--- src/rtl/sd_word_serializer.sv ---
// ---------------------------------------------------------------------------
// sd_word_serializer
//
// Captures five discrete sampler levels on SAMPLE strobes, tracks which of
// the four DC channels changed since the last word was read out, and on
// request serialises a 14-bit status word MSB first at the BIT_STB rate.
//
// Word layout (bit 13 first on the wire):
//   [13:10] seq   sample counter (wraps 15 -> 0)
//   [9]     s[4]  mode latch (ML1_2)
//   [8:5]   s[3:0] DC4S..DC1S
//   [4:1]   chg   sticky change flags, cleared when a word is loaded
//   [0]     p     parity over the whole word (odd when PAR_ODD = 1)
//
// Ports
//   SIM_CLK   in   block clock, rising edge
//   SIM_RST   in   asynchronous active-high reset
//   SAMPLE    in   one-cycle strobe, captures DC1S..DC4S and ML1_2
//   DC1S..4S  in   discrete sampler channel levels
//   ML1_2     in   mode-latch level
//   REQ       in   word read request, only honoured in IDLE
//   BIT_STB   in   one-cycle bit-time strobe, only honoured in SHIFT
//   SDATA     out  serial data, MSB first, 0 outside SHIFT
//   SBUSY     out  high in LOAD and SHIFT
//   SDONE     out  one-cycle pulse after the last bit
// ---------------------------------------------------------------------------
module sd_word_serializer #(
  parameter bit PAR_ODD = 1'b1
) (
  input  logic SIM_CLK,
  input  logic SIM_RST,
  input  logic SAMPLE,
  input  logic DC1S,
  input  logic DC2S,
  input  logic DC3S,
  input  logic DC4S,
  input  logic ML1_2,
  input  logic REQ,
  input  logic BIT_STB,
  output logic SDATA,
  output logic SBUSY,
  output logic SDONE
);

  typedef enum logic [1:0] {
    ST_IDLE  = 2'd0,
    ST_LOAD  = 2'd1,
    ST_SHIFT = 2'd2,
    ST_DONE  = 2'd3
  } state_t;

  localparam int unsigned WORD_W = 14;

  state_t      state;
  logic [4:0]  s;
  logic [3:0]  chg;
  logic [3:0]  seq;
  logic [13:0] shreg;
  logic [3:0]  bit_cnt;

  logic [3:0]  dc;
  logic [3:0]  chg_set;
  logic [12:0] word_body;
  logic        word_par;

  assign dc = {DC4S, DC3S, DC2S, DC1S};

  // Channels whose level differs from the value held before this sample.
  assign chg_set = SAMPLE ? (dc ^ s[3:0]) : 4'b0000;

  // Word is assembled from the registered values, so a SAMPLE landing in
  // the LOAD cycle only affects the next word.
  assign word_body = {seq, s, chg};
  assign word_par  = (^word_body) ^ PAR_ODD;

  // Outputs are pure decodes of registered state, so they are glitch-free
  // and drop to 0 the moment reset forces IDLE.
  assign SDATA = (state == ST_SHIFT) && shreg[13];
  assign SBUSY = (state == ST_LOAD) || (state == ST_SHIFT);
  assign SDONE = (state == ST_DONE);

  // NOTE: sequential state uses non-blocking assignments only, so every
  // right-hand side sees the pre-edge value regardless of statement order.
  always_ff @(posedge SIM_CLK or posedge SIM_RST) begin
    if (SIM_RST) begin
      state   <= ST_IDLE;
      s       <= '0;
      chg     <= '0;
      seq     <= '0;
      shreg   <= '0;
      bit_cnt <= '0;
    end else begin
      // Sampling is independent of the serialiser state.
      if (SAMPLE) begin
        s   <= {ML1_2, dc};
        seq <= seq + 4'd1;
      end

      // LOAD clears the sticky flags, but a change seen in the same cycle
      // must survive into the next word.
      if (state == ST_LOAD) begin
        chg <= chg_set;
      end else begin
        chg <= chg | chg_set;
      end

      unique case (state)
        ST_IDLE: begin
          if (REQ) begin
            state <= ST_LOAD;
          end
        end

        ST_LOAD: begin
          shreg   <= {word_body, word_par};
          bit_cnt <= 4'(WORD_W);
          state   <= ST_SHIFT;
        end

        ST_SHIFT: begin
          if (BIT_STB) begin
            shreg   <= {shreg[12:0], 1'b0};
            bit_cnt <= bit_cnt - 4'd1;
            if (bit_cnt == 4'd1) begin
              state <= ST_DONE;
            end
          end
        end

        ST_DONE: begin
          state <= ST_IDLE;
        end

        default: begin
          state <= ST_IDLE;
        end
      endcase
    end
  end

endmodule

--- config.mk ---
export PLATFORM = ihp-sg13g2
export DESIGN_NAME = sd_word_serializer
export DESIGN_NICKNAME = d
export VERILOG_FILES = /design/src/rtl/sd_word_serializer.sv
export SDC_FILE = /design/constraint.sdc
export NUM_CORES = 1
export LEC_CHECK = 0
export ABC_AREA = 1
export BUFFER_PORTS_ARGS = -buffer_cell sg13g2_buf_4
export CORE_MARGIN = 25
export CORE_UTILIZATION = 30
export DETAILED_ROUTE_END_ITERATION = 8
export PLACE_DENSITY = 0.48
export REMOVE_ABC_BUFFERS = 1
export SYNTH_ARGS = -nofsm -noshare
export SYNTH_HDL_FRONTEND = slang
export SYNTH_SLANG_ARGS = --single-unit
--- constraint.sdc ---
create_clock -name SIM_CLK -period 1.05 [get_ports SIM_CLK]
set_clock_uncertainty 0.15 [all_clocks]
set_input_delay 0.21 -clock SIM_CLK [delete_from_list [all_inputs] [get_ports SIM_CLK]]
set_output_delay 0.21 -clock SIM_CLK [all_outputs]
set_load 0.02 [all_outputs]
* After elaboration in Yosys (flattened, before gate mapping) *
Cells that the tools add are included.

operators by class
  add/sub/neg operators = 2
  eq/ne operators = 7
  multiplexer cells = 10
  bitwise logic cells = 3
  reductions and logical operators = 7

operators by type and width
  kind                                               count
  one-hot mux 14 bit (2 select lines)                1
  two-way mux 14 bit                                 1
  parity 13 bit                                      1
  two-way mux 4 bit                                  3
  one-hot mux 2 bit (4 select lines)                 1
  one-hot mux 4 bit (2 select lines)                 1
  two-way mux 2 bit                                  3
  adder 4 x 1 -> 4 bit (second input constant)       1
  == test 2 bit (second input constant)              2
  == test 4 x 1 -> 1 bit (second input constant)     1
  != test 2 bit (second input constant)              2
  OR 4 bit                                           1
  subtractor 4 x 1 -> 4 bit (second input constant)  1
  XOR 4 bit                                          1
  AND reduction 3 bit                                1
  == test 2 x 1 -> 1 bit (second input constant)     1
  zero test 2 bit                                    1
  != test 2 x 1 -> 1 bit (second input constant)     1
  AND reduction 2 bit                                1
  nonzero test 2 bit                                 1
  logical AND 1 bit                                  1
  logical OR 1 bit                                   1
  NOT 1 bit                                          1

storage, ports and cells
  register bits = 33
  input port bits = 10
  output and inout port bits = 3
  word-level logic and storage cells = 35

* Depth between registers and ports, before layout *
Gate-level depths: netlist (run 1).

  depth after elaboration = 4
  gate-level depth with buffers = 8
  mapped depth without buffers = 8

* Worst setup path after synthesis (run 1) *
Ideal clock, no wire load.

  kind = reg2reg
  from = register state[0]
  to = register bit_cnt[3]
  setup time = 125 ps
  data arrival time = 827 ps
  required time = 775 ps
  setup slack = -51 ps
  stages on the path, launching flop included = 9
  path buffers = 0
  clock period less this slack = 1,101 ps
  cell sequence = dfrbpq_1 inv_2 nor2_2 inv_4 a21oi_2 nand3b_1 or2_1 nand2_1 nand3_1

between the ends
  word-level cells in the longest chain between the ends = 3
  elaborated cells between the ends (all ways) = 6
  classes of those cells = eq/ne (3); mux (1); reduce/logical (2)

RTL lines
  what                                                                  RTL line  source
  start, declared                                                       54        state_t state;
  start signal, assigned                                                86        state <= ST_IDLE;
  start signal, assigned                                                110       state <= ST_LOAD;
  start signal, assigned                                                117       state <= ST_SHIFT;
  == test 2 bit / == test 2 x 1 -> 1 bit (equally long branches)        107       unique case (state)
  != test 2 bit (no line) / nonzero test 2 bit (equally long branches)  -
  AND reduction 2 bit (no line)                                         -
  end signal, assigned                                                  116       bit_cnt <= 4'(WORD_W);
  end signal, assigned                                                  123       bit_cnt <= bit_cnt - 4'd1;
  end, declared                                                         59        logic [3:0] bit_cnt;

Several ways; a longest one is shown, not always the timed one.
A chain may end at the register's enable or synchronous reset.

* Final worst setup path (run 1) *
  from = register state[0]
  to = output port SDATA

between the ends
  word-level cells in the longest chain between the ends = 2

RTL lines
  what               RTL line  source
  == test 2 bit      78        assign SDATA = (state == ST_SHIFT) && shreg[13];
  logical AND 1 bit  78
  end, declared      40        output logic SDATA,

No other way between the ends.

==> metrics, run 1 <==
outcome finished with violations; DP Wirelength 4087 um; most used cell, CP buf_8; drt wl/cell 20.18 um; vias in the first global route 1524; synth cell count leaders nand2_1, dfrbpq_1, o21ai_1, a21oi_1, nor2_1; register area share after synthesis 52.88%; number of synthesis warnings 1; post-synth top area share 52.88%; Layout Cells excl Fill 284; Synth area leaders dfrbpq_1, nand2_1, o21ai_1; hold crit path type input port to flop; top achievable clock speed 0.8752 GHz; Tot Pwr 6.581 mW; fin. max-slew vios 0; violated checks negative setup slack; first-pass GRT wire length 9043 um; Syn Inst Count 194; Slew Limit Headroom 94.04%; maximum VDD drop 13.00 mV; die area 22790 um2; most numerous cell in the Yosys netlist nand2_1; CP Launch Type flop; Worst Slack Setup Final -0.09254 ns; Synth Register Bits 33; critical path class flop to output port; # IOs 13; Min Hold Slack 0.01669 ns; CP Cell Sequence inv_4 -> nand2_2 -> buf_8 -> nor2b_2 -> buf_8; n_diodes 0; clock slew at reported path FFs 0.04 ns; Final Setup Violations 21; drt via density 5.162; Detailed Route Iter0 Violations 63; Final Hold Viols 0; Tapcells 0; leakage 371.3 nW; # DRC 0; max_cap viols 0; Critical Path Slowest Stage Cell dfrbpq_2; largest net degree at the start of global routing 9; gr usage total 3.656%; Netlist cell types 24; fin crit period 1.143 ns; clock root cell buf_4; first drt pass iteration count 4; Clock Tree Buf Depth 2; max-fanout violation count 0; pwr dens 1474 nW/um2; core region area 9859 um2; Worst path max stage delay 0.20 ns; top_reg_cell synth dfrbpq_1; initial antenna violation count 0; nets@finish 289; area grow syn2layout 46.05%; cts bufs inserted 9; WL final 5730 um; DIE WIDTH 151.0 um; die height 151.0 um; num rows 26; # port buffers 12; period utilization 108.8%; CTS tree built; Initial Util 31.01%; Critical Path End Type output port; Synth Area per Inst 15.76 um2; Synth Cell Area 3057 um2; RSZ-0062 raised after global routing yes; share of cells above drive strength 1 28.52%; dpl ws -0.07319 ns; critical-path maximum fanout 4; Clock Sinks 33; Skew-Pair Late Insertion Delay 0.22 ns; Worst Tran Pin Value 0.1495 ns; gr ovfl total 0; area leader, netlist dfrbpq_1; Critical Path RT 0.69 ns; RD Place Congestion 0.4427; vias 1466; Routed Antenna Nets 0; Placed Cells 247; Worst EP arrival 0.78 ns; H-tree Lvls 3
==> kinds of logic after synthesis <==
family / Yosys count / synth area share, %
buf+inv: 24 / 5.104
compound gates: 47 / 14.36
xor+xnor: 19 / 9.021
mux: 1 / 0.5935
simple gates: 70 / 18.04
flops: 33 / 52.88
==> what timing repair did <==
item / in CTS / in global routing
resized for setup: 31 / 44
hold endpoints to repair: 1 / 1
gates cloned: 0 / 0
hold buffers: 1 / 1
setup endpoints to repair: 20 / 21
setup buffers: 18 / 4
pin swaps: 3 / 14
==> sequential cells by signal, summed over array words and instances, names as in the netlist <==
name,cells
seq,4
chg,4
state,2
s,5
bit_cnt,4
shreg,14
==> per-stage QoR <==
step	cell area (um2)	util (%)	TNS, ns
floorplan	3001	-	-13.69
global placement	3598	36.49	-0.8123
detailed placement	3598	36.49	-0.8859
CTS	4053	41.11	-1.180
global route	4465	45.29	-2.167
finish	4465	45.29	-0.7491
==> placed cells by master (no fill, tap or decap) <==
cell            n
buf_1          44
dfrbpq_1       31
nand2_1        28
o21ai_1        27
inv_1          20
buf_4          19
nor2_2         13
xnor2_1        13
buf_8          12
a21oi_2        10
a21oi_1         8
nand2_2         7
buf_16          7
xor2_1          6
buf_2           6
nand2b_1        5
nand3_1         5
nor2_1          4
inv_4           2
nor2b_1         2
a21o_1          2
dlygate4sd3_1   2
dfrbpq_2        2
nand3b_1        1
or2_1           1
mux2_1          1
nor2b_2         1
nor3_1          1
nor4_1          1
nand4_1         1
inv_8           1
inv_2           1
==> routing by layer <==
layer	wire length, um	part of all wire [%]	global-route usage [%]	up-vias
Metal3	2411	42	5.757	6
Metal4	29	0.51	0	0
Metal1	-	-	-	836
Metal5	0	0	0	-
Metal2	3289	57	9.276	624
==> worst max-delay path: cells and delay by family (launching register included) <==
kind / cells / cell delay (ns)
buffers and inverters: 3 / 0.21
AND/OR/NAND/NOR: 2 / 0.14
flip-flops: 1 / 0.20
==> area by class of cell <==
| type | instances | area, um2 |
|---|---|---|
| inverter | 17 | 117.9 |
| fill | 595 | 5394 |
| timing repair buffer | 81 | 1152 |
| clock inverter | 7 | 38.10 |
| sequential | 33 | 1620 |
| multi-input combinational | 137 | 1406 |
| clock buffer | 9 | 130.6 |
==> where the power goes <==
group	total (mW)	switching [mW]	internal (mW)
Combinational	3.32	1.42	1.89
Sequential	2.61	0.215	2.40
Clock	0.654	0.320	0.334
==> path summary, 6_finish.rpt <==
check / startpoint / to / slack [ns] / cells past startpoint
hold reg to reg: shreg[5]$_DFFE_PP0P_ / shreg[5]$_DFFE_PP0P_ / 0.15 / 2
hold / removal: DC4S / s[3]$_DFFE_PP0P_ / 0.02 / 3
setup / recovery: state[0]$_DFFE_PP0P_ / SDATA / -0.09 / 5
setup reg to reg: state[0]$_DFFE_PP0P_ / bit_cnt[3]$_DFFE_PP0P_ / -0.06 / 8
max in group asynchronous: SIM_RST / chg[3]$_DFF_PP0_ / 0.36 / 4
min in group asynchronous: SIM_RST / bit_cnt[3]$_DFFE_PP0P_ / 0.09 / 2
Note: power is estimated with default switching activity, not from simulation.
==> inputs of run 2 (changes only) <==
--- a/config.mk
+++ b/config.mk
@@ -12,6 +12,7 @@
 export DETAILED_ROUTE_END_ITERATION = 8
 export PLACE_DENSITY = 0.48
 export REMOVE_ABC_BUFFERS = 1
+export SKIP_CTS_REPAIR_TIMING = 1
 export SYNTH_ARGS = -nofsm -noshare
 export SYNTH_HDL_FRONTEND = slang
 export SYNTH_SLANG_ARGS = --single-unit
==> run 2 against run 1 <==
  * The run still ends with negative setup slack unresolved
  * Worst hold slack worse by 0.00059 ns
  * Total power down 9.3%
  * Setup slack worse by 0.0084 ns
  * First-iteration DRC count down 11%
  * Highest routed layer unchanged
==> metrics, run 2 (synthesis gave the netlist of run 1 again) <==
outcome finished with violations; violated checks negative setup slack; maximum VDD drop 10.38 mV; max_cap viols 0; fill count 617; Initial Util 31.01%; first-pass GRT wire length 8611 um; die area 22790 um2; Final Setup Violations 19; vias 1455; commonest non-fill, non-tap cell in the layout buf_1; Final Hold Viols 0; Tot Pwr 5.971 mW; Critical Path End Type output port; setup TNS -0.8186 ns; Tapcells 0; Clock Tree Buf Depth 2; fin crit period 1.151 ns; Routed Antenna Nets 0; clock root cell buf_4; Worst EP arrival 0.79 ns; Metal4 WL 64 um; Clock Sinks 33; WL final 5306 um; max FFs per register 14; RD Place Congestion 0.4427; Skew-Pair Late Insertion Delay 0.22 ns; CTS tree built; hold crit path type input port to flop; drt via density 5.349; wire length on Metal3 2366 um; largest registers shreg: 14 flops, s: 5 flops; Slew Limit Headroom 93.89%; period utilization 109.6%; area grow syn2layout 35.37%; gr usage total 3.486%; share of cells above drive strength 1 23.53%; Placed Area 3598 um2; post-layout util 41.98%; first drt pass iteration count 4; fin. max-slew vios 0; n_diodes 0; Detailed Route Iter0 Violations 56; dpl ws -0.07319 ns; CP Launch Type flop; Placed Cells 247; # DRC 0; H-tree Lvls 3; initial antenna violation count 0; max-fanout violation count 0; pwr dens 1443 nW/um2; largest reg by FF count shreg; cts bufs inserted 9; # IOs 13; DIE WIDTH 151.0 um; most frequent cells in the layout buf_1, nand2_1, dfrbpq_1; RSZ-0062 raised after global routing yes; Min Hold Slack 0.01610 ns; die height 151.0 um; Worst Tran Pin Value 0.1533 ns; Metal2 wire length 2875 um; vias in the first global route 1497; top achievable clock speed 0.8688 GHz; largest net degree at the start of global routing 9; core region area 9859 um2; leakage 383.9 nW; critical-path maximum fanout 6; clock slew at reported path FFs 0.04 ns; num rows 26; DP Wirelength 4087 um; Design Area, Final 4139 um2; nets@finish 277; # port buffers 12; gr ovfl total 0; drt wl/cell 19.51 um; Critical Path RT 0.69 ns; Worst Slack Setup Final -0.1010 ns; critical path class flop to output port; Layout Cells excl Fill 272
==> run 2: cell types whose count changed in the layout (fill, tap and decap cells not counted) <==
cell / previous run / this run
buf_1: 44 / 39
buf_8: 12 / 11
buf_4: 19 / 20
a21oi_2: 10 / 9
a21oi_1: 8 / 9
nor2_2: 13 / 9
nand2_1: 28 / 32
inv_1: 20 / 21
buf_2: 6 / 4
nand2_2: 7 / 3
buf_16: 7 / 2
inv_2: 1 / 0
nor2_1: 4 / 8
==> run 2: critical path, cell delays in order (launching register included) <==
cell and delay, ns:
dfrbpq_2 0.20, inv_4 0.03, nand2_2 0.08, buf_8 0.10, nor2b_2 0.07, buf_8 0.09
==> run 2: area by class of cell <==
| type | count | area, um2 | share of cell area, % |
|---|---|---|---|
| flip-flops and latches | 33 | 1620 | 39.15 |
| multi-input cells | 137 | 1372 | 33.14 |
| repair buffers | 69 | 861.8 | 20.82 |
| clock buffers | 9 | 130.6 | 3.157 |
| inverters | 17 | 116.1 | 2.806 |
| clock inverters | 7 | 38.10 | 0.9206 |
==> run 2: final timing paths <==
| path | from | endpoint | slack, ns | cells after the start |
|---|---|---|---|---|
| max | state[0]$_DFFE_PP0P_ | SDATA | -0.10 | 5 |
| max in group asynchronous | SIM_RST | chg[3]$_DFF_PP0_ | 0.36 | 4 |
| min | DC4S | s[3]$_DFFE_PP0P_ | 0.02 | 3 |
| max reg2reg | state[0]$_DFFE_PP0P_ | bit_cnt[3]$_DFFE_PP0P_ | -0.08 | 8 |
| min in group asynchronous | SIM_RST | bit_cnt[3]$_DFFE_PP0P_ | 0.09 | 2 |
| min reg2reg | shreg[5]$_DFFE_PP0P_ | shreg[5]$_DFFE_PP0P_ | 0.16 | 2 |
==> run 2: where the power goes <==
group	switching, mW	total [mW]	internal (mW)
Clock	0.324	0.658	0.334
Sequential	0.209	2.61	2.40
Combinational	1.26	2.71	1.45
Total	1.79	5.97	4.18
==> run 2: metal layers <==
layer	global-route usage, %	part of all wire [%]	up-vias
Metal1	-	-	812
Metal5	0	0	-
Metal3	5.662	45	16
Metal4	0	1.2	0
Metal2	8.618	54	627
